Note: the PDK is modified. The flow below ran on ASAP7 with modified .lib files, in which the cells' delays, pin capacitances and power were randomly rescaled. The results are therefore not those of the original ASAP7. The other PDK files (.lef, .gds, wire RC) are unchanged.

### config.mk
export PLATFORM = asap7
export DESIGN_NAME = rec_ack_gen
export DESIGN_NICKNAME = d
export VERILOG_FILES = /design/src/rtl/rec_ack_gen.sv
export SDC_FILE = /design/constraint.sdc
export NUM_CORES = 1
export LEC_CHECK = 0
export ABC_CLOCK_PERIOD_IN_PS = 250
export BUFFER_PORTS_ARGS = -buffer_cell BUFx2_ASAP7_75t_R
export CORE_MARGIN = 1.2
export CORE_UTILIZATION = 56
export CORNER = TC
export CTS_CLUSTER_DIAMETER = 8
export DETAILED_ROUTE_END_ITERATION = 8
export PLACE_DENSITY = 0.77
export SYNTH_ARGS = -nofsm -noshare
export SYNTH_HDL_FRONTEND = slang
export SYNTH_SLANG_ARGS = --single-unit
export TC_NLDM_LIB_FILES = /design/modified/asap7sc7p5t_AO_RVT_TT_nldm_211120.lib /design/modified/asap7sc7p5t_INVBUF_RVT_TT_nldm_220122.lib /design/modified/asap7sc7p5t_OA_RVT_TT_nldm_211120.lib /design/modified/asap7sc7p5t_SIMPLE_RVT_TT_nldm_211120.lib /design/modified/asap7sc7p5t_SEQ_RVT_TT_nldm_220123.lib
### constraint.sdc
# times in ps, capacitances in fF
create_clock -name i_clk -period 250 [get_ports i_clk]
set_clock_uncertainty 15 [all_clocks]
set_input_delay 50 -clock i_clk [delete_from_list [all_inputs] [get_ports i_clk]]
set_output_delay 50 -clock i_clk [all_outputs]
set_load 3 [all_outputs]
### src/rtl/rec_ack_gen.sv
// -----------------------------------------------------------------------------
// rec_ack_gen
//
// Receive side of the OTN serial link.
//  - Synchronises the asynchronous serial line and recovers bit timing with a
//    tick-driven phase counter that re-aligns on every line transition.
//  - Hunts for the 48-bit FAS (F6 F6 F6 28 28 28, sent LSB-first). On a match
//    it deserialises the rest of the frame, one LSB-first byte at a time, to
//    the demapper.
//  - With ARQ enabled it waits for the demapper's verdict after each frame.
//    It then returns a 3-bit acknowledge word (start=0, verdict, stop=0) on
//    the ACK line, which idles high.
//
// Ports
//  i_clk                in   system clock
//  i_rst                in   synchronous active-high reset
//  i_sclk_en_16_x_baud  in   tick enable; all bit timing advances on ticks only
//  i_otn_rx_data        in   serial frame data from the sender (asynchronous)
//  i_arq_en             in   1 = return an ACK after each frame (frame-end sample)
//  o_data[7:0]          out  deserialised byte, qualified by o_data_valid
//  o_data_valid         out  1-clock pulse per post-FAS byte
//  o_frame_start        out  1-clock pulse on FAS match
//  o_frame_done         out  1-clock pulse with the last byte of the frame
//  i_frame_ok_valid     in   demapper verdict strobe
//  i_frame_ok           in   verdict, 1 = good frame
//  o_otn_tx_ack         out  ACK line to the sender, idle high
//  o_ack_busy           out  high while waiting for a verdict or sending an ACK
// -----------------------------------------------------------------------------
module rec_ack_gen #(
    parameter int FRAME_BYTES = 4164,
    parameter int BIT_TICKS   = 20,
    parameter int SAMPLE_PT   = 9,
    parameter int VERDICT_TO  = 4096
) (
    input  logic       i_clk,
    input  logic       i_rst,
    input  logic       i_sclk_en_16_x_baud,
    input  logic       i_otn_rx_data,
    input  logic       i_arq_en,
    output logic [7:0] o_data,
    output logic       o_data_valid,
    output logic       o_frame_start,
    output logic       o_frame_done,
    input  logic       i_frame_ok_valid,
    input  logic       i_frame_ok,
    output logic       o_otn_tx_ack,
    output logic       o_ack_busy
);

    // -------------------------------------------------------------------------
    // Constants
    // -------------------------------------------------------------------------
    localparam logic [1:0] ST_HUNT         = 2'd0;
    localparam logic [1:0] ST_RECV         = 2'd1;
    localparam logic [1:0] ST_WAIT_VERDICT = 2'd2;
    localparam logic [1:0] ST_SEND_ACK     = 2'd3;

    // The first byte on the line ends up in the low byte after 48 LSB-first shifts.
    localparam logic [47:0] FAS_PATTERN = 48'h282828F6F6F6;
    localparam int          FAS_BYTES   = 6;

    localparam logic [12:0] FAS_COUNT   = 13'(FAS_BYTES);
    localparam logic [12:0] FRAME_LIMIT = 13'(FRAME_BYTES);
    localparam logic [12:0] LAST_BYTE   = 13'(FRAME_BYTES - 1);

    localparam logic [4:0]  PH_LAST     = 5'(BIT_TICKS - 1);
    localparam logic [4:0]  PH_SAMPLE   = 5'(SAMPLE_PT);

    localparam int              TMR_W    = (VERDICT_TO > 2) ? $clog2(VERDICT_TO) : 1;
    localparam logic [TMR_W-1:0] TMR_LAST = TMR_W'(VERDICT_TO - 1);

    genvar gi;

    // -------------------------------------------------------------------------
    // Input synchroniser and edge detector
    // -------------------------------------------------------------------------
    // sync_reg[0] is the metastability catcher; [1] and [2] are stable copies.
    logic [2:0] sync_reg;
    logic       line_edge;
    logic       rx_bit;

    always_ff @(posedge i_clk) begin
        if (i_rst) begin
            sync_reg <= 3'b000;
        end else begin
            sync_reg <= {sync_reg[1:0], i_otn_rx_data};
        end
    end

    assign line_edge = sync_reg[1] ^ sync_reg[2];
    assign rx_bit    = sync_reg[2];

    // -------------------------------------------------------------------------
    // Bit phase recovery
    // -------------------------------------------------------------------------
    // The phase counter restarts on any transition seen on a tick, so sender
    // clock drift is absorbed at every edge. Between edges it free-runs with
    // the nominal bit period.
    logic [4:0] ph_reg;
    logic [4:0] ph_next;
    logic       bit_strobe;

    always_comb begin
        ph_next = ph_reg;
        if (i_sclk_en_16_x_baud) begin
            if (line_edge) begin
                ph_next = 5'd0;
            end else if (ph_reg >= PH_LAST) begin
                ph_next = 5'd0;
            end else begin
                ph_next = ph_reg + 5'd1;
            end
        end
    end

    always_ff @(posedge i_clk) begin
        if (i_rst) begin
            ph_reg <= 5'd0;
        end else begin
            ph_reg <= ph_next;
        end
    end

    assign bit_strobe = i_sclk_en_16_x_baud && (ph_reg == PH_SAMPLE);

    // -------------------------------------------------------------------------
    // Frame / ACK state registers
    // -------------------------------------------------------------------------
    logic [1:0]       state_reg,      state_next;
    logic [47:0]      sr48_reg,       sr48_next;
    logic [7:0]       byte_sr_reg,    byte_sr_next;
    logic [2:0]       bit_cnt_reg,    bit_cnt_next;
    logic [12:0]      byte_cnt_reg,   byte_cnt_next;
    logic [TMR_W-1:0] timer_reg,      timer_next;
    logic             verdict_reg,    verdict_next;
    logic [4:0]       ack_tick_reg,   ack_tick_next;
    logic [1:0]       ack_idx_reg,    ack_idx_next;
    logic             ack_line_reg,   ack_line_next;
    logic [7:0]       data_reg,       data_next;
    logic             data_valid_reg, data_valid_next;
    logic             start_reg,      start_next;
    logic             done_reg,       done_next;

    // -------------------------------------------------------------------------
    // FAS comparator, evaluated on the value the hunt register is about to take
    // so a match is recognised on the strobe that completes the pattern.
    // -------------------------------------------------------------------------
    logic [47:0]          sr_shift;
    logic [7:0]           byte_shift;
    logic [FAS_BYTES-1:0] fas_byte_hit;
    logic                 fas_hit;

    assign sr_shift   = {rx_bit, sr48_reg[47:1]};
    assign byte_shift = {rx_bit, byte_sr_reg[7:1]};

    generate
        for (gi = 0; gi < FAS_BYTES; gi++) begin : g_fas_cmp
            assign fas_byte_hit[gi] = (sr_shift[8*gi +: 8] == FAS_PATTERN[8*gi +: 8]);
        end
    endgenerate

    assign fas_hit = &fas_byte_hit;

    // -------------------------------------------------------------------------
    // Next-state logic
    // -------------------------------------------------------------------------
    always_comb begin
        state_next      = state_reg;
        sr48_next       = sr48_reg;
        byte_sr_next    = byte_sr_reg;
        bit_cnt_next    = bit_cnt_reg;
        byte_cnt_next   = byte_cnt_reg;
        timer_next      = timer_reg;
        verdict_next    = verdict_reg;
        ack_tick_next   = ack_tick_reg;
        ack_idx_next    = ack_idx_reg;
        ack_line_next   = ack_line_reg;
        data_next       = data_reg;
        data_valid_next = 1'b0;
        start_next      = 1'b0;
        done_next       = 1'b0;

        case (state_reg)
            ST_HUNT: begin
                if (bit_strobe) begin
                    sr48_next = sr_shift;
                    if (fas_hit) begin
                        start_next    = 1'b1;
                        byte_cnt_next = FAS_COUNT;
                        bit_cnt_next  = 3'd0;
                        state_next    = ST_RECV;
                    end
                end
            end

            ST_RECV: begin
                // FAS-like payload never reaches the hunt comparator here.
                if (bit_strobe) begin
                    byte_sr_next = byte_shift;
                    bit_cnt_next = bit_cnt_reg + 3'd1;
                    if (bit_cnt_reg == 3'd7) begin
                        data_next       = byte_shift;
                        data_valid_next = 1'b1;
                        if (byte_cnt_reg < FRAME_LIMIT) begin
                            byte_cnt_next = byte_cnt_reg + 13'd1;
                        end
                        // ">=" keeps the frame terminating even if the count
                        // were ever to reach the guard value.
                        if (byte_cnt_reg >= LAST_BYTE) begin
                            done_next = 1'b1;
                            sr48_next = 48'd0;
                            if (i_arq_en) begin
                                timer_next = '0;
                                state_next = ST_WAIT_VERDICT;
                            end else begin
                                state_next = ST_HUNT;
                            end
                        end
                    end
                end
            end

            ST_WAIT_VERDICT: begin
                if (i_frame_ok_valid || (timer_reg == TMR_LAST)) begin
                    // A missing verdict is treated as a bad frame.
                    verdict_next  = i_frame_ok_valid ? i_frame_ok : 1'b0;
                    ack_tick_next = 5'd0;
                    ack_idx_next  = 2'd0;
                    ack_line_next = 1'b0;  // start bit
                    state_next    = ST_SEND_ACK;
                end else begin
                    timer_next = timer_reg + 1'b1;
                end
            end

            ST_SEND_ACK: begin
                if (i_sclk_en_16_x_baud) begin
                    if (ack_tick_reg >= PH_LAST) begin
                        ack_tick_next = 5'd0;
                        case (ack_idx_reg)
                            2'd0: begin
                                ack_line_next = verdict_reg;
                                ack_idx_next  = 2'd1;
                            end
                            2'd1: begin
                                ack_line_next = 1'b0;  // stop bit
                                ack_idx_next  = 2'd2;
                            end
                            default: begin
                                ack_line_next = 1'b1;
                                ack_idx_next  = 2'd0;
                                sr48_next     = 48'd0;
                                state_next    = ST_HUNT;
                            end
                        endcase
                    end else begin
                        ack_tick_next = ack_tick_reg + 5'd1;
                    end
                end
            end

            default: begin
                state_next = ST_HUNT;
            end
        endcase
    end

    // -------------------------------------------------------------------------
    // State registers
    // -------------------------------------------------------------------------
    always_ff @(posedge i_clk) begin
        if (i_rst) begin
            state_reg      <= ST_HUNT;
            sr48_reg       <= 48'd0;
            byte_sr_reg    <= 8'd0;
            bit_cnt_reg    <= 3'd0;
            byte_cnt_reg   <= 13'd0;
            timer_reg      <= '0;
            verdict_reg    <= 1'b0;
            ack_tick_reg   <= 5'd0;
            ack_idx_reg    <= 2'd0;
            ack_line_reg   <= 1'b1;
            data_reg       <= 8'd0;
            data_valid_reg <= 1'b0;
            start_reg      <= 1'b0;
            done_reg       <= 1'b0;
        end else begin
            state_reg      <= state_next;
            sr48_reg       <= sr48_next;
            byte_sr_reg    <= byte_sr_next;
            bit_cnt_reg    <= bit_cnt_next;
            byte_cnt_reg   <= byte_cnt_next;
            timer_reg      <= timer_next;
            verdict_reg    <= verdict_next;
            ack_tick_reg   <= ack_tick_next;
            ack_idx_reg    <= ack_idx_next;
            ack_line_reg   <= ack_line_next;
            data_reg       <= data_next;
            data_valid_reg <= data_valid_next;
            start_reg      <= start_next;
            done_reg       <= done_next;
        end
    end

    // -------------------------------------------------------------------------
    // Outputs
    // -------------------------------------------------------------------------
    assign o_data        = data_reg;
    assign o_data_valid  = data_valid_reg;
    assign o_frame_start = start_reg;
    assign o_frame_done  = done_reg;
    assign o_otn_tx_ack  = ack_line_reg;
    assign o_ack_busy    = (state_reg == ST_WAIT_VERDICT) || (state_reg == ST_SEND_ACK);

endmodule

### asap7_excerpts/config.mk
# From asap7/config.mk (excerpt)
# A value set with ?= is a default, which the design's own settings replace.
export DONT_USE_CELLS          = *x1p*_ASAP7* *xp*_ASAP7*
export DONT_USE_CELLS          += SDF* ICG*
export PLACE_DENSITY ?= 0.60
export MIN_ROUTING_LAYER       ?= M2
export MIN_CLK_ROUTING_LAYER   ?= M4
export MAX_ROUTING_LAYER       ?= M7
### asap7_excerpts/tech.lef
# From asap7/lef/asap7_tech_1x_201209.lef (excerpt)
LAYER M1
  TYPE ROUTING ;
  DIRECTION VERTICAL ;
  PITCH 0.036 ;
  WIDTH 0.018 ;
END M1
LAYER M2
  TYPE ROUTING ;
  DIRECTION HORIZONTAL ;
  WIDTH 0.018 ;
  PITCH 0.045 0.036 ;
END M2
LAYER M3
  TYPE ROUTING ;
  DIRECTION VERTICAL ;
  PITCH 0.036 ;
  WIDTH 0.018 ;
END M3
LAYER M4
  TYPE ROUTING ;
  DIRECTION HORIZONTAL ;
  PITCH 0.048 ;
  WIDTH 0.024 ;
END M4
LAYER M5
  TYPE ROUTING ;
  DIRECTION VERTICAL ;
  PITCH 0.048 ;
  WIDTH 0.024 ;
END M5
LAYER M6
  TYPE ROUTING ;
  DIRECTION HORIZONTAL ;
  PITCH 0.064 ;
  WIDTH 0.032 ;
END M6
LAYER M7
  TYPE ROUTING ;
  DIRECTION VERTICAL ;
  PITCH 0.064 ;
  WIDTH 0.032 ;
  TYPE ROUTING ;
  DIRECTION VERTICAL ;
END M7
# From asap7/lef/asap7sc7p5t_28_R_1x_220121a.lef (excerpt)
SITE asap7sc7p5t
  CLASS CORE ;
  SIZE 0.054 BY 0.270 ;
END asap7sc7p5t
### asap7_excerpts/setRC.tcl
# From asap7/setRC.tcl (excerpt)
# kohm/um and fF/um, for estimates until the routed wires are extracted.
set_layer_rc -layer M2 -resistance 4.62311E-02 -capacitance 1.84542E-01
set_layer_rc -layer M3 -resistance 3.63251E-02 -capacitance 1.53955E-01
set_layer_rc -layer M4 -resistance 2.03083E-02 -capacitance 1.89434E-01
set_layer_rc -layer M5 -resistance 1.93005E-02 -capacitance 1.71593E-01
set_layer_rc -layer M6 -resistance 1.18619E-02 -capacitance 1.76146E-01
set_layer_rc -layer M7 -resistance 1.25311E-02 -capacitance 1.47030E-01
set_wire_rc -signal -resistance 3.23151E-02 -capacitance 1.73323E-01
set_wire_rc -clock -resistance 5.13971E-02 -capacitance 1.44549E-01
### asap7_excerpts/modified/cells.lib
/* modified .lib (not the original values) */
/* An excerpt, not the whole library; the values are the modified ones that the flow read. Cells:
   for some kinds of gate, the type with the most total area after synthesis of run 1. Some cells of
   the worst setup path after layout of run 1 are included. Some of that path's arcs have their
   delay table, with only the index points near the path's slews and loads. Where several tables fit
   an arc's edges, the slowest sets its delay; tables that set no delay on this path are left out.
   The other tables are samples, cut to their first index points. Units and nominal conditions, the
   same in each file, are given once. Other cells, attributes and tables are omitted. */
/* /design/modified/asap7sc7p5t_AO_RVT_TT_nldm_211120.lib (modified) */
library (asap7sc7p5t_AO_RVT_TT_nldm_211120) {
  delay_model : table_lookup;
  capacitive_load_unit (1,ff);
  leakage_power_unit : "1pW";
  time_unit : "1ps";
  voltage_unit : "1V";
  nom_voltage : 0.7;
  lu_table_template (delay_template_7x7_x1) {
    variable_1 : input_net_transition;
    variable_2 : total_output_net_capacitance;
  }
  cell (AO21x1_ASAP7_75t_R) {
    area : 0.08748;
    leakage_power () {
      value : 126.186;
    }
    pin (Y) {
      direction : output;
      function : "(A1 * A2) + (B)";
      max_capacitance : 46.08;
    }
    pin (A1) {
      direction : input;
      capacitance : 0.656109;
      rise_capacitance : 0.656109;
      fall_capacitance : 0.646025;
    }
    pin (A2) {
      direction : input;
      capacitance : 0.672624;
      rise_capacitance : 0.672624;
      fall_capacitance : 0.67214;
    }
    pin (B) {
      direction : input;
      capacitance : 0.67347;
      rise_capacitance : 0.666122;
      fall_capacitance : 0.67347;
    }
  }
  cell (AOI21x1_ASAP7_75t_R) {
    area : 0.11664;
    pin (Y) {
      direction : output;
      function : "(!A1 * !B) + (!A2 * !B)";
      max_capacitance : 23.04;
      timing () {
        related_pin : "B";
        timing_sense : negative_unate;
        timing_type : combinational;
        when : "(A1 * !A2)";
        cell_rise (delay_template_7x7_x1) {
          index_1 ("10, 20, 40");
          index_2 ("0.72, 1.44");
          values ( \
            "12.1067, 15.1412", \
            "15.327, 18.4608", \
            "19.7451, 23.9911" \
          );
        }
      }
    }
    pin (A1) {
      direction : input;
      capacitance : 1.31277;
      rise_capacitance : 1.29662;
      fall_capacitance : 1.31277;
    }
    pin (A2) {
      direction : input;
      capacitance : 1.13668;
      rise_capacitance : 1.13668;
      fall_capacitance : 1.13571;
    }
    pin (B) {
      direction : input;
      capacitance : 1.33856;
      rise_capacitance : 1.33856;
      fall_capacitance : 1.33623;
    }
  }
}
/* /design/modified/asap7sc7p5t_INVBUF_RVT_TT_nldm_220122.lib (modified) */
library (asap7sc7p5t_INVBUF_RVT_TT_nldm_211120) {
  lu_table_template (delay_template_7x7_x1) {
    variable_1 : input_net_transition;
    variable_2 : total_output_net_capacitance;
  }
  cell (BUFx2_ASAP7_75t_R) {
    area : 0.0729;
    leakage_power () {
      value : 130.969;
    }
    pin (Y) {
      direction : output;
      function : "A";
      max_capacitance : 92.16;
    }
    pin (A) {
      direction : input;
      capacitance : 0.550307;
      rise_capacitance : 0.550307;
      fall_capacitance : 0.550257;
    }
  }
  cell (BUFx6f_ASAP7_75t_R) {
    area : 0.1458;
    pin (Y) {
      direction : output;
      function : "A";
      max_capacitance : 184.32;
      timing () {
        related_pin : "A";
        timing_sense : positive_unate;
        timing_type : combinational;
        cell_rise (delay_template_7x7_x1) {
          index_1 ("10, 20, 40");
          index_2 ("5.76, 11.52");
          values ( \
            "11.4902, 14.0879", \
            "13.5006, 16.0876", \
            "16.5863, 19.2017" \
          );
        }
      }
    }
    pin (A) {
      direction : input;
      capacitance : 1.23896;
      rise_capacitance : 1.23774;
      fall_capacitance : 1.23896;
    }
  }
  cell (INVx1_ASAP7_75t_R) {
    area : 0.04374;
    leakage_power () {
      value : 45.5313;
    }
    pin (Y) {
      direction : output;
      function : "!A";
      max_capacitance : 46.08;
      timing () {
        related_pin : "A";
        timing_sense : negative_unate;
        timing_type : combinational;
        cell_rise (delay_template_7x7_x1) {
          index_1 ("5, 10, 20");
          index_2 ("0.72, 1.44");
          values ( \
            "6.63086, 9.4476", \
            "8.35139, 11.1513", \
            "11.1295, 14.6579" \
          );
        }
      }
    }
    pin (A) {
      direction : input;
      capacitance : 0.638526;
      rise_capacitance : 0.638526;
      fall_capacitance : 0.638236;
    }
  }
}
/* /design/modified/asap7sc7p5t_OA_RVT_TT_nldm_211120.lib (modified) */
library (asap7sc7p5t_OA_RVT_TT_nldm_211120) {
  lu_table_template (delay_template_7x7_x1) {
    variable_1 : input_net_transition;
    variable_2 : total_output_net_capacitance;
  }
  power_lut_template (power_template_7x7_x1) {
    variable_1 : input_transition_time;
    variable_2 : total_output_net_capacitance;
  }
  cell (OA21x2_ASAP7_75t_R) {
    area : 0.10206;
    leakage_power () {
      value : 160.04;
    }
    pin (Y) {
      direction : output;
      function : "(A1 * B) + (A2 * B)";
      max_capacitance : 92.16;
      timing () {
        related_pin : "A2";
        timing_sense : positive_unate;
        timing_type : combinational;
        cell_rise (delay_template_7x7_x1) {
          index_1 ("10, 20, 40");
          index_2 ("1.44, 2.88, 5.76");
          values ( \
            "24.1548, 28.196, 35.192", \
            "27.5896, 31.6678, 38.657", \
            "33.5037, 37.6377, 44.6788" \
          );
        }
      }
      internal_power () {
        related_pin : "B";
        when : "(!A1 * A2)";
        rise_power (power_template_7x7_x1) {
          index_1 ("5, 10");
          index_2 ("1.44, 2.88");
          values ( \
            "0.164767, 0.172729", \
            "0.161254, 0.168976" \
          );
        }
      }
    }
    pin (A1) {
      direction : input;
      capacitance : 0.615699;
      rise_capacitance : 0.607331;
      fall_capacitance : 0.615699;
    }
    pin (A2) {
      direction : input;
      capacitance : 0.649229;
      rise_capacitance : 0.648156;
      fall_capacitance : 0.649229;
    }
    pin (B) {
      direction : input;
      capacitance : 0.635646;
      rise_capacitance : 0.635646;
      fall_capacitance : 0.627273;
    }
  }
}
/* /design/modified/asap7sc7p5t_SIMPLE_RVT_TT_nldm_211120.lib (modified) */
library (asap7sc7p5t_SIMPLE_RVT_TT_nldm_211120) {
  lu_table_template (delay_template_7x7_x1) {
    variable_1 : input_net_transition;
    variable_2 : total_output_net_capacitance;
  }
  power_lut_template (power_template_7x7_x1) {
    variable_1 : input_transition_time;
    variable_2 : total_output_net_capacitance;
  }
  cell (AND3x1_ASAP7_75t_R) {
    area : 0.08748;
    leakage_power () {
      value : 130.988;
    }
    pin (Y) {
      direction : output;
      function : "(A * B * C)";
      max_capacitance : 46.08;
      timing () {
        related_pin : "B";
        timing_sense : positive_unate;
        timing_type : combinational;
        cell_rise (delay_template_7x7_x1) {
          index_1 ("5, 10, 20, 40");
          index_2 ("0.72, 1.44, 2.88");
          values ( \
            "20.8911, 24.3026, 30.1878", \
            "21.9311, 25.3337, 31.2055", \
            "23.9893, 27.3724, 33.236", \
            "27.5328, 31.0318, 36.9848" \
          );
        }
      }
    }
    pin (A) {
      direction : input;
      capacitance : 0.483599;
      rise_capacitance : 0.483064;
      fall_capacitance : 0.483599;
    }
    pin (B) {
      direction : input;
      capacitance : 0.453472;
      rise_capacitance : 0.453472;
      fall_capacitance : 0.443703;
    }
    pin (C) {
      direction : input;
      capacitance : 0.452878;
      rise_capacitance : 0.452878;
      fall_capacitance : 0.442207;
    }
  }
  cell (NAND2x1_ASAP7_75t_R) {
    area : 0.08748;
    leakage_power () {
      value : 117.694;
    }
    pin (Y) {
      direction : output;
      function : "(!A) + (!B)";
      max_capacitance : 46.08;
      timing () {
        related_pin : "A";
        timing_sense : negative_unate;
        timing_type : combinational;
        cell_rise (delay_template_7x7_x1) {
          index_1 ("5, 10");
          index_2 ("0.72, 1.44, 2.88");
          values ( \
            "7.67905, 9.87256, 14.1509", \
            "8.94845, 11.214, 15.478" \
          );
        }
      }
    }
    pin (A) {
      direction : input;
      capacitance : 0.901067;
      rise_capacitance : 0.901067;
      fall_capacitance : 0.868114;
    }
    pin (B) {
      direction : input;
      capacitance : 0.901201;
      rise_capacitance : 0.899847;
      fall_capacitance : 0.901201;
    }
  }
  cell (NOR2x1_ASAP7_75t_R) {
    area : 0.08748;
    leakage_power () {
      value : 77.139;
    }
    pin (Y) {
      direction : output;
      function : "(!A * !B)";
      max_capacitance : 46.08;
      timing () {
        related_pin : "A";
        timing_sense : negative_unate;
        timing_type : combinational;
        cell_rise (delay_template_7x7_x1) {
          index_1 ("5, 10, 20");
          index_2 ("0.72, 1.44, 2.88");
          values ( \
            "6.93212, 9.02769, 13.156", \
            "8.05518, 10.1673, 14.3171", \
            "9.83828, 12.1885, 16.3605" \
          );
        }
      }
      internal_power () {
        related_pin : "B";
        rise_power (power_template_7x7_x1) {
          index_1 ("5, 10, 20");
          index_2 ("0.72, 1.44");
          values ( \
            "0.305629, 0.311618", \
            "0.295939, 0.305156", \
            "0.289286, 0.294197" \
          );
        }
      }
    }
    pin (A) {
      direction : input;
      capacitance : 1.01137;
      rise_capacitance : 0.97338;
      fall_capacitance : 1.01137;
    }
    pin (B) {
      direction : input;
      capacitance : 1.02735;
      rise_capacitance : 1.02735;
      fall_capacitance : 1.02486;
    }
  }
  cell (OR3x1_ASAP7_75t_R) {
    area : 0.08748;
    leakage_power () {
      value : 145.216;
    }
    pin (Y) {
      direction : output;
      function : "(A) + (B) + (C)";
      max_capacitance : 46.08;
      timing () {
        related_pin : "A";
        timing_sense : positive_unate;
        timing_type : combinational;
        cell_rise (delay_template_7x7_x1) {
          index_1 ("5, 10");
          index_2 ("0.72, 1.44");
          values ( \
            "8.11587, 9.98265", \
            "9.13804, 11.0013" \
          );
        }
      }
    }
    pin (A) {
      direction : input;
      capacitance : 0.544188;
      rise_capacitance : 0.544188;
      fall_capacitance : 0.542259;
    }
    pin (B) {
      direction : input;
      capacitance : 0.508817;
      rise_capacitance : 0.498404;
      fall_capacitance : 0.508817;
    }
    pin (C) {
      direction : input;
      capacitance : 0.50908;
      rise_capacitance : 0.497695;
      fall_capacitance : 0.50908;
    }
  }
  cell (XOR2x2_ASAP7_75t_R) {
    area : 0.16038;
    leakage_power () {
      value : 224.937;
    }
    pin (Y) {
      direction : output;
      function : "(A * !B) + (!A * B)";
      max_capacitance : 92.16;
      timing () {
        related_pin : "A";
        timing_sense : positive_unate;
        timing_type : combinational;
        when : "!B";
        cell_rise (delay_template_7x7_x1) {
          index_1 ("5, 10");
          index_2 ("1.44, 2.88, 5.76");
          values ( \
            "20.3816, 23.8383, 29.7624", \
            "21.449, 24.9032, 30.8273" \
          );
        }
      }
    }
    pin (A) {
      direction : input;
      capacitance : 0.819545;
      rise_capacitance : 0.746841;
      fall_capacitance : 0.819545;
    }
    pin (B) {
      direction : input;
      capacitance : 0.865108;
      rise_capacitance : 0.865108;
      fall_capacitance : 0.85826;
    }
  }
}
/* /design/modified/asap7sc7p5t_SEQ_RVT_TT_nldm_220123.lib (modified) */
library (asap7sc7p5t_SEQ_RVT_TT_nldm_220123) {
  lu_table_template (delay_template_7x7) {
    variable_1 : input_net_transition;
    variable_2 : total_output_net_capacitance;
  }
  power_lut_template (passive_power_template_7x1) {
    variable_1 : input_transition_time;
  }
  cell (DFFHQNx1_ASAP7_75t_R) {
    area : 0.2916;
    leakage_power () {
      value : 222.845;
    }
    pin (QN) {
      direction : output;
      function : "IQN";
      max_capacitance : 46.08;
      timing () {
        related_pin : "CLK";
        timing_sense : non_unate;
        timing_type : rising_edge;
        cell_fall (delay_template_7x7) {
          index_1 ("10, 20");
          index_2 ("0.72, 1.44, 2.88");
          values ( \
            "31.5807, 35.0856, 40.6577", \
            "33.7725, 37.2784, 42.8494" \
          );
        }
      }
    }
    pin (CLK) {
      direction : input;
      capacitance : 0.441504;
      rise_capacitance : 0.441254;
      fall_capacitance : 0.441504;
      internal_power () {
        when : "(!D * !QN)";
        fall_power (passive_power_template_7x1) {
          index_1 ("5, 10, 20");
          values ( \
            "0.711558, 0.707302, 0.699987" \
          );
        }
      }
    }
    pin (D) {
      direction : input;
      capacitance : 0.519704;
      rise_capacitance : 0.519704;
      fall_capacitance : 0.516807;
    }
    ff (IQN,IQNN) {
      clocked_on : "CLK";
      next_state : "!D";
    }
  }
}
Results with the modified .lib:
# Use of the excerpt's cells after synthesis of run 1

Cells by type:

| cell type                     | count | area of all instances (µm²) |
|---|---|---|
| DFFHQNx1                      | 112   | 32.659 |
| NOR2x1                        | 76    | 6.648 |
| OA21x2                        | 63    | 6.430 |
| AND3x1                        | 67    | 5.861 |
| INVx1                         | 92    | 4.024 |
| BUFx2                         | 35    | 2.552 |
| NAND2x1                       | 27    | 2.362 |
| AO21x1                        | 25    | 2.187 |
| OR3x1                         | 24    | 2.100 |
| AOI21x1                       | 10    | 1.166 |
| XOR2x2                        | 3     | 0.481 |
| BUFx6f                        | 2     | 0.292 |
| types not in the excerpt (21) | 121   | 14.434 |
| all cells                     | 657   | 81.196 |

# Slew, load and delay along the final worst setup path of run 1

Extracted parasitics: loads include the wires, and delays are computed at the effective capacitance, not at the whole load.

Path type: register to register
Clock arrival at the launching flip-flop: 39.7 ps

Arcs:

| cell type | timing arc | edges        | input wire delay (ps) | slew at the input (ps) | fanout | load (fF) | cell delay (ps) | arrival at the output (ps) |
|---|---|---|---|---|---|---|---|---|
| DFFHQNx1  | CLK -> QN  | rise -> fall | 0.0                   | 19.5                   | 2      | 1.35      | 36.7            | 76.4 |
| OA211x2   | C -> Y     | fall -> fall | 0.1                   | 16.1                   | 1      | 0.74      | 42.6            | 119.1 |
| OA21x2    | A1 -> Y    | fall -> fall | 0.1                   | 14.3                   | 2      | 2.16      | 30.7            | 149.8 |
| AOI21x1   | B -> Y     | fall -> rise | 0.2                   | 15.5                   | 2      | 1.37      | 16.6            | 166.6 |
| AND4x2    | D -> Y     | rise -> rise | 0.1                   | 22.5                   | 1      | 1.32      | 34.8            | 201.5 |
| BUFx6f    | A -> Y     | rise -> rise | 0.1                   | 14.5                   | 6      | 10.93     | 13.3            | 214.9 |
| BUFx12f   | A -> Y     | rise -> rise | 2.4                   | 15.6                   | 25     | 18.74     | 13.1            | 230.5 |
| AND3x1    | B -> Y     | rise -> rise | 4.3                   | 18.6                   | 1      | 0.81      | 24.1            | 258.9 |
| OA21x2    | A2 -> Y    | rise -> rise | 0.1                   | 13.5                   | 1      | 0.57      | 22.9            | 281.8 |

Arrival time: 281.9 ps
Data required time: 267.3 ps
Slack: -14.5 ps

Results with the modified .lib:
==> report_table.html, run 1 <==
<table>
<tr><th>Metric</th><th>Value</th></tr>
<tr><th colspan="2">Pwr</th></tr>
<tr><td>Max IR drop VDD</td><td>3370 uV</td></tr>
<tr><td>Total power per unit cell area</td><td>10400 nW/um^2</td></tr>
<tr><td>Overall power consumption</td><td>971 uW</td></tr>
<tr><td>Static leakage</td><td>101 nW</td></tr>
<tr><th colspan="2">Place</th></tr>
<tr><td>Gp weighted congestion</td><td>0.531</td></tr>
<tr><td>Placed cell count</td><td>801</td></tr>
<tr><td>Port Buffer Count</td><td>19</td></tr>
<tr><td>Post-Place Cell Area</td><td>89.0 sq um</td></tr>
<tr><td>HPWL Detailed</td><td>985 microns</td></tr>
<tr><th colspan="2">Route</th></tr>
<tr><td>DRC</td><td>0</td></tr>
<tr><td>Total number of vias</td><td>5748</td></tr>
<tr><td>Routed M3 length</td><td>735 microns</td></tr>
<tr><td>Routed wire per std cell</td><td>1.72 microns</td></tr>
<tr><td>Wire length the detailed router placed on M2</td><td>566 microns</td></tr>
<tr><td>Drt first-iter violations</td><td>164</td></tr>
<tr><td>Vias per std cell</td><td>6.93</td></tr>
<tr><td>Total length of routed M4 wires</td><td>97 microns</td></tr>
<tr><td>Antenna violation net count after detailed routing</td><td>0</td></tr>
<tr><td>First-pass detailed-route iteration total</td><td>4</td></tr>
<tr><td>Post-detailed-routing wire length</td><td>1420 microns</td></tr>
<tr><th colspan="2">Die</th></tr>
<tr><td>Floorplan die width</td><td>14.4 microns</td></tr>
<tr><td>Number of ports placed on the die boundary</td><td>20</td></tr>
<tr><td>Initial core utilization</td><td>57.0%</td></tr>
<tr><td>Standard cell core area</td><td>142 sq um</td></tr>
<tr><td>FP Rows</td><td>44</td></tr>
<tr><td>Height of the die</td><td>14.4 microns</td></tr>
<tr><td>Overall die area</td><td>209 sq um</td></tr>
<tr><th colspan="2">Yosys</th></tr>
<tr><td>Synth top area share</td><td>40.2%</td></tr>
<tr><td>Most repeated cell in the gate-level netlist after synthesis</td><td>DFFHQNx1</td></tr>
<tr><td>Part of the Yosys area used for sequential elements</td><td>40.2%</td></tr>
<tr><td>Leading cell types by total area after synthesis</td><td>DFFHQNx1 40%, NOR2x1 8.2%, OA21x2 7.9%</td></tr>
<tr><td>Async set or reset register ratio after synthesis</td><td>0%</td></tr>
<tr><td>Synthesized instance count</td><td>657</td></tr>
<tr><td>Number of distinct library cells after synthesis</td><td>33</td></tr>
<tr><td>Total nets after synthesis</td><td>664</td></tr>
<tr><td>Leading post-synthesis cells by instance count</td><td>112 x DFFHQNx1, 92 x INVx1, 76 x NOR2x1</td></tr>
<tr><td>Seq cells post-synth</td><td>112</td></tr>
<tr><td>Cell Area, Synth</td><td>81.2 sq um</td></tr>
<tr><td>Number of warning messages in the yosys log</td><td>1</td></tr>
<tr><td>Top cell type by total area after synthesis</td><td>DFFHQNx1</td></tr>
<tr><td>Primary FF master, synth</td><td>DFFHQNx1</td></tr>
<tr><td>Post-synthesis average cell area</td><td>0.124 sq um</td></tr>
<tr><th colspan="2">STA</th></tr>
<tr><td>Headroom to the max-slew limit</td><td>62.6%</td></tr>
<tr><td>WHS</td><td>10.5 ps</td></tr>
<tr><td>Peak Freq</td><td>3780 MHz</td></tr>
<tr><td>Total count of max-transition violations in the final report</td><td>0</td></tr>
<tr><td>Share of the cycle needed by the critical path after routing</td><td>106%</td></tr>
<tr><td>Clock period minus final worst setup slack</td><td>265 ps</td></tr>
<tr><td>Worst Tran Pin Value</td><td>120 ps</td></tr>
<tr><td>Setup repair after global routing missed its margin</td><td>yes</td></tr>
<tr><td>Final hold violation count</td><td>0</td></tr>
<tr><td>Min setup slack post-route</td><td>-14.5 ps</td></tr>
<tr><td>Final count of negative-setup-slack endpoints</td><td>46</td></tr>
<tr><th colspan="2">Final layout</th></tr>
<tr><td>Fill cell total of the finished layout</td><td>738</td></tr>
<tr><td>Flip-flop count of the largest register, all copies and words added</td><td>47</td></tr>
<tr><td>Antenna diodes</td><td>0</td></tr>
<tr><td>Layout Cells excl Fill</td><td>829</td></tr>
<tr><td>Final cell area excluding filler cells</td><td>93.0 sq um</td></tr>
<tr><td>Growth of design area from synthesis to finish</td><td>14.6%</td></tr>
<tr><td>Fraction of layout instances using a drive strength above 1</td><td>32.8%</td></tr>
<tr><td>Nets</td><td>743</td></tr>
<tr><th colspan="2">Clocking</th></tr>
<tr><td>Cell at the root of the clock tree</td><td>BUFx4</td></tr>
<tr><td>Clk slew on worst S/H paths</td><td>19 ps</td></tr>
<tr><td>Number of H-tree branching levels</td><td>3</td></tr>
<tr><td>Hold bufs inserted after CTS</td><td>0</td></tr>
<tr><td>Bufs on Longest Clock Path</td><td>2</td></tr>
<tr><td>Clock latency reported for the late side of the worst-skew pair</td><td>41 ps</td></tr>
<tr><td>TritonCTS clock tree</td><td>done</td></tr>
<tr><td>Clock buffer count from CTS</td><td>9</td></tr>
<tr><td>TritonCTS sink count</td><td>112</td></tr>
<tr><th colspan="2">Critical path</th></tr>
<tr><td>CP Max Fanout</td><td>25</td></tr>
<tr><td>Data arrival at the endpoint of the critical path</td><td>282 ps</td></tr>
<tr><td>Nature of the critical path endpoint</td><td>register</td></tr>
<tr><td>Critical Path Start</td><td>ack_tick_reg[2]$_SDFFE_PP0P_</td></tr>
<tr><td>Startpoint of the worst register-to-register path</td><td>ack_tick_reg[2]$_SDFFE_PP0P_</td></tr>
<tr><td>Startpoint type of the worst setup path</td><td>register</td></tr>
<tr><td>Critical path class</td><td>register to register</td></tr>
<tr><td>Required time of the critical path</td><td>267 ps</td></tr>
<tr><th colspan="2">Run status</th></tr>
<tr><td>Failing checks</td><td>setup timing</td></tr>
<tr><td>Status</td><td>finished, violations left</td></tr>
<tr><th colspan="2">Worst hold path</th></tr>
<tr><td>Beginning of the worst hold path</td><td>i_otn_rx_data</td></tr>
<tr><td>Path class of the lowest-slack min-delay path</td><td>input pin to register</td></tr>
<tr><th colspan="2">GRT</th></tr>
<tr><td>Remaining Overflow, GRT</td><td>0</td></tr>
<tr><td>Aggregate global-route resource usage</td><td>8.39%</td></tr>
<tr><td>Maximum number of pins on one net before global-route repair</td><td>65</td></tr>
<tr><td>Wire length of the first global-routing pass</td><td>2370 microns</td></tr>
<tr><td>Number of global-route vias before repair</td><td>5480</td></tr>
<tr><th colspan="2">Job</th></tr>
<tr><td>Max-cap violations</td><td>0</td></tr>
</table>
through the flow:
stage / worst slack, ps / TNS [ps] / utilization (%)
2_1_floorplan: -16.6 / -532 / -
3_3_place_gp: -16.1 / -683 / 62.5
3_5_place_dp: -18.3 / -767 / 62.5
4_1_cts: -8.77 / -325 / 64.7
5_1_grt: -19.7 / -735 / 65.3
6_report: -14.5 / -503 / 65.3
critical path, stage by stage, from the launching register on:
cell      delay [ps]
DFFHQNx1          37
OA211x2           43
OA21x2            31
AOI21x1           17
AND4x2            35
BUFx6f            13
BUFx12f           13
AND3x1            24
OA21x2            23
layout by cell type (no fill, tap or decap), drive strengths merged, types with 5 or more instances in the layout:
cell type | netlist | final
AND2 | 15 | 15
AND3 | 67 | 67
AND4 | 13 | 13
AO21 | 25 | 25
AO32 | 8 | 8
AOI21 | 10 | 10
BUF | 43 | 122
DFFHQN | 112 | 112
INV | 93 | 96
NAND2 | 27 | 27
NOR2 | 76 | 76
OA21 | 63 | 63
OA211 | 19 | 19
OAI21 | 5 | 5
OR3 | 24 | 24
OR4 | 13 | 13
OR5 | 11 | 11
final timing paths:
path / endpoint / slack [ps] / depth (start not counted)
min reg2reg: sync_reg[1]$_SDFF_PP0_ / 16 / 1
max: sr48_reg[5]$_SDFFE_PP0P_ / -15 / 8
max reg2reg: sr48_reg[5]$_SDFFE_PP0P_ / -15 / 8
min: sync_reg[0]$_SDFF_PP0_ / 10 / 2
routing by layer:
layer  share of wire (%)  vias to the layer above  global-route usage [%]
M7                     0                        -                       0
M6                     0                        0                       0
M5                   1.5                        0                    2.22
M4                   6.8                       22                    1.80
M3                    52                      257                    17.6
M2                    40                     3080                    18.9
M1                     -                     2389                       -
kinds of logic after synthesis:
family	Yosys count	synth area share, %
and+or+nand+nor	259	29.4
AOI/OAI and AO/OA	145	20.0
buffers and inverters	136	9.39
DFF	112	40.2
xor gates and xnor gates	5	0.988
where the power goes:
group / total (mW) / internal, mW / switching [mW]
logic: 0.0253 / 0.00854 / 0.0167
registers: 0.658 / 0.657 / 0.000786
clock network: 0.288 / 0.109 / 0.179
layout make-up:
type	instances	area, sq um	share of cell area (%)
Timing Repair Buffer	111	10.3	11.0
Clock buffer	11	1.53	1.65
Multi-Input combinational cell	409	41.0	44.1
Tap cell	88	2.57	2.76
Clock inverter	5	0.904	0.972
Sequential cell	112	32.7	35.1
Inverter	93	4.10	4.40
what timing repair did:
action / CTS / global route
cloned: 1 / 1
setup endpoints to repair: 49 / 61
setup buffers: 3 / 7
pin swaps: 12 / 21
gates resized for setup: 6 / 7
Note: power is estimated with default switching activity, not from simulation.
==> run 2, diff against run 1 <==
--- a/config.mk
+++ b/config.mk
@@ -5,14 +5,15 @@
 export SDC_FILE = /design/constraint.sdc
 export NUM_CORES = 1
 export LEC_CHECK = 0
-export ABC_CLOCK_PERIOD_IN_PS = 250
 export BUFFER_PORTS_ARGS = -buffer_cell BUFx2_ASAP7_75t_R
+export CAP_MARGIN = 10
 export CORE_MARGIN = 1.2
 export CORE_UTILIZATION = 56
 export CORNER = TC
 export CTS_CLUSTER_DIAMETER = 8
 export DETAILED_ROUTE_END_ITERATION = 8
 export PLACE_DENSITY = 0.77
+export RECOVER_POWER = 25
 export SYNTH_ARGS = -nofsm -noshare
 export SYNTH_HDL_FRONTEND = slang
 export SYNTH_SLANG_ARGS = --single-unit
Results with the modified .lib:
==> report_table.html, run 2 (synthesis results as in run 1) <==
<table>
<tr><th>Metric</th><th>Value</th></tr>
<tr><th colspan="2">Pwr</th></tr>
<tr><td>NetSw</td><td>196 uW (-0.13%)</td></tr>
<tr><td>Share of power burned in the clock network</td><td>29.6% (about the same)</td></tr>
<tr><td>Internal power contribution</td><td>774 uW (about the same)</td></tr>
<tr><td>Part of the total power dissipated in sequential elements</td><td>67.8% (about the same)</td></tr>
<tr><td>Total power per unit cell area</td><td>10400 nW/um^2 (about the same)</td></tr>
<tr><td>Overall power consumption</td><td>971 uW (about the same)</td></tr>
<tr><td>Sw Share</td><td>20.2% (about the same)</td></tr>
<tr><td>Max IR drop VDD</td><td>3370 uV (about the same)</td></tr>
<tr><td>Combinational power share</td><td>2.6% (about the same)</td></tr>
<tr><td>Static leakage</td><td>101 nW (-0.16%)</td></tr>
<tr><th colspan="2">Place</th></tr>
<tr><td>HPWL Detailed</td><td>985 microns (unchanged)</td></tr>
<tr><td>Post-Place Cell Area</td><td>89.0 sq um (unchanged)</td></tr>
<tr><td>Placed cell count</td><td>801 (unchanged)</td></tr>
<tr><td>Gp weighted congestion</td><td>0.531 (unchanged)</td></tr>
<tr><td>Port Buffer Count</td><td>19 (unchanged)</td></tr>
<tr><th colspan="2">Die</th></tr>
<tr><td>Standard cell core area</td><td>142 sq um (unchanged)</td></tr>
<tr><td>FP Rows</td><td>44 (unchanged)</td></tr>
<tr><td>Number of ports placed on the die boundary</td><td>20 (unchanged)</td></tr>
<tr><td>Height of the die</td><td>14.4 microns (unchanged)</td></tr>
<tr><td>Overall die area</td><td>209 sq um (unchanged)</td></tr>
<tr><td>Initial core utilization</td><td>57.0% (unchanged)</td></tr>
<tr><td>Floorplan die width</td><td>14.4 microns (unchanged)</td></tr>
<tr><th colspan="2">Clocking</th></tr>
<tr><td>Clock latency reported for the late side of the worst-skew pair</td><td>41 ps (about the same)</td></tr>
<tr><td>TritonCTS clock tree</td><td>done</td></tr>
<tr><td>TritonCTS sink count</td><td>112 (unchanged)</td></tr>
<tr><td>Number of H-tree branching levels</td><td>3 (unchanged)</td></tr>
<tr><td>Hold bufs inserted after CTS</td><td>0 (unchanged)</td></tr>
<tr><td>Bufs on Longest Clock Path</td><td>2 (unchanged)</td></tr>
<tr><td>Clk slew on worst S/H paths</td><td>19 ps (about the same)</td></tr>
<tr><td>Clock buffer count from CTS</td><td>9 (unchanged)</td></tr>
<tr><td>Cell at the root of the clock tree</td><td>BUFx4</td></tr>
<tr><th colspan="2">STA</th></tr>
<tr><td>Total count of max-transition violations in the final report</td><td>0 (unchanged)</td></tr>
<tr><td>Share of the cycle needed by the critical path after routing</td><td>106% (about the same)</td></tr>
<tr><td>Final count of negative-setup-slack endpoints</td><td>46 (unchanged)</td></tr>
<tr><td>Clock period minus final worst setup slack</td><td>265 ps (-0.0256 ps)</td></tr>
<tr><td>Headroom to the max-slew limit</td><td>62.6% (about the same)</td></tr>
<tr><td>Min setup slack post-route</td><td>-14.5 ps (+0.0256 ps)</td></tr>
<tr><td>Setup repair after global routing missed its margin</td><td>yes</td></tr>
<tr><td>Worst Tran Pin Value</td><td>120 ps (-0.184 ps)</td></tr>
<tr><td>Final hold violation count</td><td>0 (unchanged)</td></tr>
<tr><td>Peak Freq</td><td>3780 MHz (about the same)</td></tr>
<tr><th colspan="2">GRT</th></tr>
<tr><td>M4 usage</td><td>1.80% (unchanged)</td></tr>
<tr><td>M2 usage in global routing</td><td>18.9% (unchanged)</td></tr>
<tr><td>Maximum number of pins on one net before global-route repair</td><td>65 (unchanged)</td></tr>
<tr><td>Aggregate global-route resource usage</td><td>8.39% (unchanged)</td></tr>
<tr><td>Most Used Layer, Global Route</td><td>M2</td></tr>
<tr><td>Global routing M3 resource utilization</td><td>17.6% (unchanged)</td></tr>
<tr><td>Number of global-route vias before repair</td><td>5480 (unchanged)</td></tr>
<tr><td>Wire length of the first global-routing pass</td><td>2370 microns (unchanged)</td></tr>
<tr><td>Remaining Overflow, GRT</td><td>0 (unchanged)</td></tr>
<tr><th colspan="2">Run status</th></tr>
<tr><td>Status</td><td>finished, violations left</td></tr>
<tr><td>Failing checks</td><td>setup timing</td></tr>
<tr><th colspan="2">Final layout</th></tr>
<tr><td>Flip-flop count of the largest register, all copies and words added</td><td>47 (unchanged)</td></tr>
<tr><td>Sequential cell area</td><td>32.7 sq um (unchanged)</td></tr>
<tr><td>Growth of design area from synthesis to finish</td><td>14.5% (about the same)</td></tr>
<tr><td>Commonest non-fill, non-tap cell in the layout</td><td>DFFHQNx1</td></tr>
<tr><td>Most used cells in the layout excluding fill and tap cells</td><td>112 x DFFHQNx1, 91 x INVx1, 80 x BUFx3</td></tr>
<tr><td>Layout Cells excl Fill</td><td>829 (unchanged)</td></tr>
<tr><td>Antenna diodes</td><td>0 (unchanged)</td></tr>
<tr><td>Fill cell total of the finished layout</td><td>737 (-0.14%)</td></tr>
<tr><td>Fraction of layout instances using a drive strength above 1</td><td>32.8% (unchanged)</td></tr>
<tr><td>Final cell area excluding filler cells</td><td>92.9 sq um (about the same)</td></tr>
<tr><td>Multi-input gate area in the final layout</td><td>41.0 sq um (unchanged)</td></tr>
<tr><td>Nets</td><td>743 (unchanged)</td></tr>
<tr><th colspan="2">Critical path</th></tr>
<tr><td>Worst reg2reg endpoint</td><td>sr48_reg[5]$_SDFFE_PP0P_</td></tr>
<tr><td>CP Max Fanout</td><td>25 (unchanged)</td></tr>
<tr><td>Termination of the worst setup path</td><td>sr48_reg[5]$_SDFFE_PP0P_</td></tr>
<tr><td>Data arrival at the endpoint of the critical path</td><td>282 ps (about the same)</td></tr>
<tr><td>Nature of the critical path endpoint</td><td>register</td></tr>
<tr><td>Startpoint type of the worst setup path</td><td>register</td></tr>
<tr><td>Flop-to-flop setup slack</td><td>-15 ps (about the same)</td></tr>
<tr><td>Startpoint of the worst register-to-register path</td><td>ack_tick_reg[2]$_SDFFE_PP0P_</td></tr>
<tr><td>Critical path class</td><td>register to register</td></tr>
<tr><td>Critical Path Start</td><td>ack_tick_reg[2]$_SDFFE_PP0P_</td></tr>
<tr><td>Required time of the critical path</td><td>267 ps (about the same)</td></tr>
<tr><td>R2r worst-path depth</td><td>8 (unchanged)</td></tr>
<tr><th colspan="2">Worst hold path</th></tr>
<tr><td>Path class of the lowest-slack min-delay path</td><td>input pin to register</td></tr>
<tr><td>Number of cells traversed by the worst hold path</td><td>2 (unchanged)</td></tr>
<tr><td>Beginning of the worst hold path</td><td>i_otn_rx_data</td></tr>
<tr><th colspan="2">Route</th></tr>
<tr><td>DRC</td><td>0 (unchanged)</td></tr>
<tr><td>Antenna violation net count after detailed routing</td><td>0 (unchanged)</td></tr>
<tr><td>Routed wire per std cell</td><td>1.71 microns (about the same)</td></tr>
<tr><td>Total number of vias</td><td>5743 (-0.087%)</td></tr>
<tr><td>Post-detailed-routing wire length</td><td>1420 microns (about the same)</td></tr>
<tr><td>Vias per std cell</td><td>6.93 (about the same)</td></tr>
<tr><td>First-pass detailed-route iteration total</td><td>4 (unchanged)</td></tr>
<tr><td>Drt first-iter violations</td><td>157 (-4.3%)</td></tr>
<tr><th colspan="2">Job</th></tr>
<tr><td>Max-cap violations</td><td>0 (unchanged)</td></tr>
</table>
==> run 2: power by group through the flow <==
stage	combinational (mW)	clock [mW]	sequential, mW
final	0.0250	0.288	0.658
after global routing	0.0263	0.306	0.657
after CTS	0.0254	0.290	0.659
after detailed placement	0.0253	0	0.684
after global placement	0.0251	0	0.684
after floorplan	0.0195	0	0.684
==> run 2: how the worst min path moves through the flow <==
stage / endpoint / slack (ps)
final: sync_reg[0]$_SDFF_PP0_ / 10
after global routing: sync_reg[0]$_SDFF_PP0_ / 8
after CTS: sync_reg[0]$_SDFF_PP0_ / 9
after detailed placement: sync_reg[1]$_SDFF_PP0_ / 19
after global placement: sync_reg[1]$_SDFF_PP0_ / 19
after floorplan: sync_reg[1]$_SDFF_PP0_ / 16
==> run 2: timing repair <==
action	4_1_cts	5_1_grt
setup buffers	3	7
endpoints found under the hold margin	0	0
resized for setup	6	7
pin swaps	12	21
endpoints found under the setup margin	49	61
gates cloned	1	1
==> run 2: worst max-delay path, stage by stage (launching register included) <==
cell	delay [ps]
DFFHQNx1	37
OA211x2	43
OA21x2	31
AOI21x1	17
AND4x2	35
BUFx6f	13
BUFx12f	13
AND3x1	24
OA21x2	23
==> run 2: stage by stage <==
step                utilization [%]  hold WS (ps)  setup WS (ps)  TNS (ps)
finish                         65.3          10.5          -14.5      -502
global route                   65.3          7.57          -19.7      -735
CTS                            64.7          8.72          -8.77      -325
detailed placement             62.5          18.7          -18.3      -767
global placement               62.5          18.7          -16.1      -683
floorplan                         -          16.4          -16.6      -532
==> run 2: metal layers <==
metal	routed length, microns	vias to the layer above
M4	93	22
M7	0	-
M6	0	0
M3	734	245
M5	22	0
M2	570	3087
M1	-	2389
==> run 2: area by class of cell <==
class / instances / share of cell area (%)
multi-input cells: 409 / 44.1
flip-flops and latches: 112 / 35.1
repair buffers: 111 / 11.0
inverters: 93 / 4.41
well taps: 88 / 2.76
clock buffers: 11 / 1.65
clock inverters: 5 / 0.973
==> run 3, diff against run 2 <==
--- a/config.mk
+++ b/config.mk
@@ -12,7 +12,7 @@
 export CORNER = TC
 export CTS_CLUSTER_DIAMETER = 8
 export DETAILED_ROUTE_END_ITERATION = 8
-export PLACE_DENSITY = 0.77
+export PLACE_DENSITY_LB_ADDON = 0.3
 export RECOVER_POWER = 25
 export SYNTH_ARGS = -nofsm -noshare
 export SYNTH_HDL_FRONTEND = slang
Results with the modified .lib:
==> report_table.html, run 3 (synthesis results as in run 1) <==
<table>
<tr><th>Metric</th><th>Value</th></tr>
<tr><th colspan="2">Run status</th></tr>
<tr><td>Status</td><td>finished, violations left</td></tr>
<tr><td>Failing checks</td><td>setup timing</td></tr>
<tr><th colspan="2">STA</th></tr>
<tr><td>Worst Tran Pin Value</td><td>121 ps (+1.08 ps)</td></tr>
<tr><td>Share of the cycle needed by the critical path after routing</td><td>105% (-0.43 points)</td></tr>
<tr><td>Total count of max-transition violations in the final report</td><td>0 (unchanged)</td></tr>
<tr><td>Peak Freq</td><td>3800 MHz (+0.41%)</td></tr>
<tr><td>Final count of negative-setup-slack endpoints</td><td>47 (+2.2%)</td></tr>
<tr><td>Setup repair after global routing missed its margin</td><td>yes</td></tr>
<tr><td>Min setup slack post-route</td><td>-13.4 ps (+1.08 ps)</td></tr>
<tr><td>Clock period minus final worst setup slack</td><td>263 ps (-1.08 ps)</td></tr>
<tr><td>Setup total negative slack</td><td>-560 ps (-58.1 ps)</td></tr>
<tr><td>Headroom to the max-slew limit</td><td>62.3% (-0.34 points)</td></tr>
<tr><td>Final hold violation count</td><td>0 (unchanged)</td></tr>
<tr><th colspan="2">Pwr</th></tr>
<tr><td>Total power per unit cell area</td><td>10300 nW/um^2 (-0.91%)</td></tr>
<tr><td>Static leakage</td><td>105 nW (+4.6%)</td></tr>
<tr><td>Max IR drop VDD</td><td>3170 uV (-6.0%)</td></tr>
<tr><th colspan="2">Final layout</th></tr>
<tr><td>Nets</td><td>753 (+1.3%)</td></tr>
<tr><td>Final cell area excluding filler cells</td><td>94.2 sq um (+1.4%)</td></tr>
<tr><td>Layout Cells excl Fill</td><td>839 (+1.2%)</td></tr>
<tr><td>Multi-input gate area in the final layout</td><td>41.0 sq um (unchanged)</td></tr>
<tr><td>Post-route core utilization</td><td>66.2% (+0.89 points)</td></tr>
<tr><td>Fraction of layout instances using a drive strength above 1</td><td>33.7% (+0.89 points)</td></tr>
<tr><td>Fill cell total of the finished layout</td><td>744 (+0.95%)</td></tr>
<tr><td>Sequential cell area</td><td>32.7 sq um (unchanged)</td></tr>
<tr><td>Antenna diodes</td><td>0 (unchanged)</td></tr>
<tr><td>Flip-flop count of the largest register, all copies and words added</td><td>47 (unchanged)</td></tr>
<tr><td>Growth of design area from synthesis to finish</td><td>16.0%</td></tr>
<tr><td>Most used cells in the layout excluding fill and tap cells</td><td>112 x DFFHQNx1, 91 x INVx1, 81 x BUFx3</td></tr>
<tr><td>Commonest non-fill, non-tap cell in the layout</td><td>DFFHQNx1</td></tr>
<tr><th colspan="2">Route</th></tr>
<tr><td>Drt first-iter violations</td><td>168 (+7.0%)</td></tr>
<tr><td>Antenna violation net count after detailed routing</td><td>0 (unchanged)</td></tr>
<tr><td>DRC</td><td>0 (unchanged)</td></tr>
<tr><td>Post-detailed-routing wire length</td><td>1480 microns (+4.2%)</td></tr>
<tr><td>First-pass detailed-route iteration total</td><td>4 (unchanged)</td></tr>
<tr><td>Total number of vias</td><td>5833 (+1.6%)</td></tr>
<tr><td>Vias per std cell</td><td>6.95 (+0.36%)</td></tr>
<tr><td>Routed wire per std cell</td><td>1.76 microns (+2.9%)</td></tr>
<tr><th colspan="2">Worst hold path</th></tr>
<tr><td>Hold EP</td><td>sync_reg[0]$_SDFF_PP0_</td></tr>
<tr><td>Number of cells traversed by the worst hold path</td><td>2 (unchanged)</td></tr>
<tr><td>Path class of the lowest-slack min-delay path</td><td>input pin to register</td></tr>
<tr><td>Beginning of the worst hold path</td><td>i_otn_rx_data</td></tr>
<tr><th colspan="2">Die</th></tr>
<tr><td>Standard cell core area</td><td>142 sq um (unchanged)</td></tr>
<tr><td>FP Rows</td><td>44 (unchanged)</td></tr>
<tr><td>Floorplan die width</td><td>14.4 microns (unchanged)</td></tr>
<tr><td>Number of ports placed on the die boundary</td><td>20 (unchanged)</td></tr>
<tr><td>Overall die area</td><td>209 sq um (unchanged)</td></tr>
<tr><td>Initial core utilization</td><td>57.0% (unchanged)</td></tr>
<tr><td>Height of the die</td><td>14.4 microns (unchanged)</td></tr>
<tr><th colspan="2">GRT</th></tr>
<tr><td>Most Used Layer, Global Route</td><td>M2</td></tr>
<tr><td>Global routing M3 resource utilization</td><td>18.7% (+1.1 points)</td></tr>
<tr><td>M2 usage in global routing</td><td>19.4% (+0.53 points)</td></tr>
<tr><td>Wire length of the first global-routing pass</td><td>2480 microns (+4.3%)</td></tr>
<tr><td>Remaining Overflow, GRT</td><td>0 (unchanged)</td></tr>
<tr><td>M4 usage</td><td>2.09% (+0.28 points)</td></tr>
<tr><td>Number of global-route vias before repair</td><td>5519 (+0.71%)</td></tr>
<tr><td>Aggregate global-route resource usage</td><td>8.76% (+0.37 points)</td></tr>
<tr><td>Maximum number of pins on one net before global-route repair</td><td>42 (-35%)</td></tr>
<tr><th colspan="2">Place</th></tr>
<tr><td>Port Buffer Count</td><td>19 (unchanged)</td></tr>
<tr><td>Post-Place Cell Area</td><td>88.3 sq um (-0.79%)</td></tr>
<tr><td>Worst setup timing slack at the placement stage</td><td>-16.9 ps (+1.39 ps)</td></tr>
<tr><td>HPWL Detailed</td><td>947 microns (-3.8%)</td></tr>
<tr><td>Placed cell count</td><td>791 (-1.2%)</td></tr>
<tr><td>Gp weighted congestion</td><td>0.562 (+5.8%)</td></tr>
<tr><th colspan="2">Critical path</th></tr>
<tr><td>Required time of the critical path</td><td>267 ps (about the same)</td></tr>
<tr><td>CP Max Fanout</td><td>11 (-56%)</td></tr>
<tr><td>Delay of the slowest cell on the worst path</td><td>43 ps (about the same)</td></tr>
<tr><td>Worst reg2reg endpoint</td><td>sr48_reg[17]$_SDFFE_PP0P_</td></tr>
<tr><td>Data arrival at the endpoint of the critical path</td><td>280 ps (-2 ps)</td></tr>
<tr><td>R2r worst-path depth</td><td>8 (unchanged)</td></tr>
<tr><td>Critical path class</td><td>register to register</td></tr>
<tr><td>Cell-by-cell trace of the critical path</td><td>OA211x2 &gt; OA21x2 &gt; AOI21x1 &gt; AND4x2 &gt; BUFx6f &gt; BUFx12f &gt; AND3x1 &gt; OA21x2</td></tr>
<tr><td>Flop-to-flop setup slack</td><td>-13 ps (about the same)</td></tr>
<tr><td>Nature of the critical path endpoint</td><td>register</td></tr>
<tr><td>Startpoint type of the worst setup path</td><td>register</td></tr>
<tr><td>Master of the slowest instance on the critical path</td><td>OA211x2</td></tr>
<tr><td>Cell repeated most along the worst path</td><td>OA21x2</td></tr>
<tr><td>Startpoint of the worst register-to-register path</td><td>ack_tick_reg[3]$_SDFFE_PP0P_</td></tr>
<tr><th colspan="2">Clocking</th></tr>
<tr><td>Cell at the root of the clock tree</td><td>BUFx4</td></tr>
<tr><td>Bufs on Longest Clock Path</td><td>2 (unchanged)</td></tr>
<tr><td>Hold bufs inserted after CTS</td><td>0 (unchanged)</td></tr>
<tr><td>Number of H-tree branching levels</td><td>3 (unchanged)</td></tr>
<tr><td>TritonCTS sink count</td><td>112 (unchanged)</td></tr>
<tr><td>TritonCTS clock tree</td><td>done</td></tr>
<tr><td>Clk slew on worst S/H paths</td><td>19 ps (about the same)</td></tr>
<tr><td>Clock latency reported for the late side of the worst-skew pair</td><td>41 ps (about the same)</td></tr>
<tr><td>Clock buffer count from CTS</td><td>9 (unchanged)</td></tr>
<tr><th colspan="2">Job</th></tr>
<tr><td>Max-cap violations</td><td>0 (unchanged)</td></tr>
</table>
-- run 3: repair_timing --
item                                    4_1_cts  5_1_grt
pin swaps                                    25       34
gates cloned                                  8        1
endpoints found under the setup margin       49       62
setup buffers                                 5       19
gates resized for setup                      21        4
-- run 3: layout make-up --
| class | count | share of cell area, % |
|---|---|---|
| flip-flops and latches | 112 | 34.7 |
| inverters | 93 | 4.35 |
| repair buffers | 121 | 12.5 |
| clock buffers | 12 | 1.84 |
| well taps | 88 | 2.72 |
| multi-input cells | 409 | 43.5 |
| clock inverters | 4 | 0.371 |
-- run 3: how the worst max path moves through the flow --
stage,from,endpoint,slack [ps],cells after the start
after detailed placement,ack_tick_reg[3]$_SDFFE_PP0P_,sr48_reg[1]$_SDFFE_PP0P_,-17,7
after global placement,ack_tick_reg[3]$_SDFFE_PP0P_,sr48_reg[6]$_SDFFE_PP0P_,-13,7
final,ack_tick_reg[3]$_SDFFE_PP0P_,sr48_reg[17]$_SDFFE_PP0P_,-13,8
after global routing,ack_tick_reg[3]$_SDFFE_PP0P_,sr48_reg[18]$_SDFFE_PP0P_,-18,8
after floorplan,ack_tick_reg[0]$_SDFFE_PP0P_,sr48_reg[47]$_SDFFE_PP0P_,-17,8
after CTS,ack_tick_reg[2]$_SDFFE_PP0P_,sr48_reg[4]$_SDFFE_PP0P_,-11,8
-- run 3: routing by layer --
layer | share of wire [%] | routed length, microns
M5 | 1.7 | 25
M4 | 7.0 | 104
M7 | 0 | 0
M3 | 51 | 757
M2 | 40 | 593
M6 | 0 | 0
-- run 3: power by group --
group | internal [mW] | switching, mW | total [mW]
sequential | 0.658 | 0.000803 | 0.659
combinational | 0.00826 | 0.0168 | 0.0252
clock | 0.118 | 0.173 | 0.291
-- run 3: critical path: cells and delay by family (launching register included) --
family / cells / cell delay [ps]
AOI/OAI and AO/OA: 4 / 113
DFF: 1 / 37
buffers and inverters: 2 / 25
and+or+nand+nor: 2 / 61
-- run 3: stage by stage --
stage | hold slack [ps] | power [mW]
4_1_cts | 8.67 | 0.978
5_1_grt | 6.04 | 0.993
2_1_floorplan | 16.4 | 0.704
3_5_place_dp | 17.4 | 0.709
6_report | 9.45 | 0.975
3_3_place_gp | 17.9 | 0.709
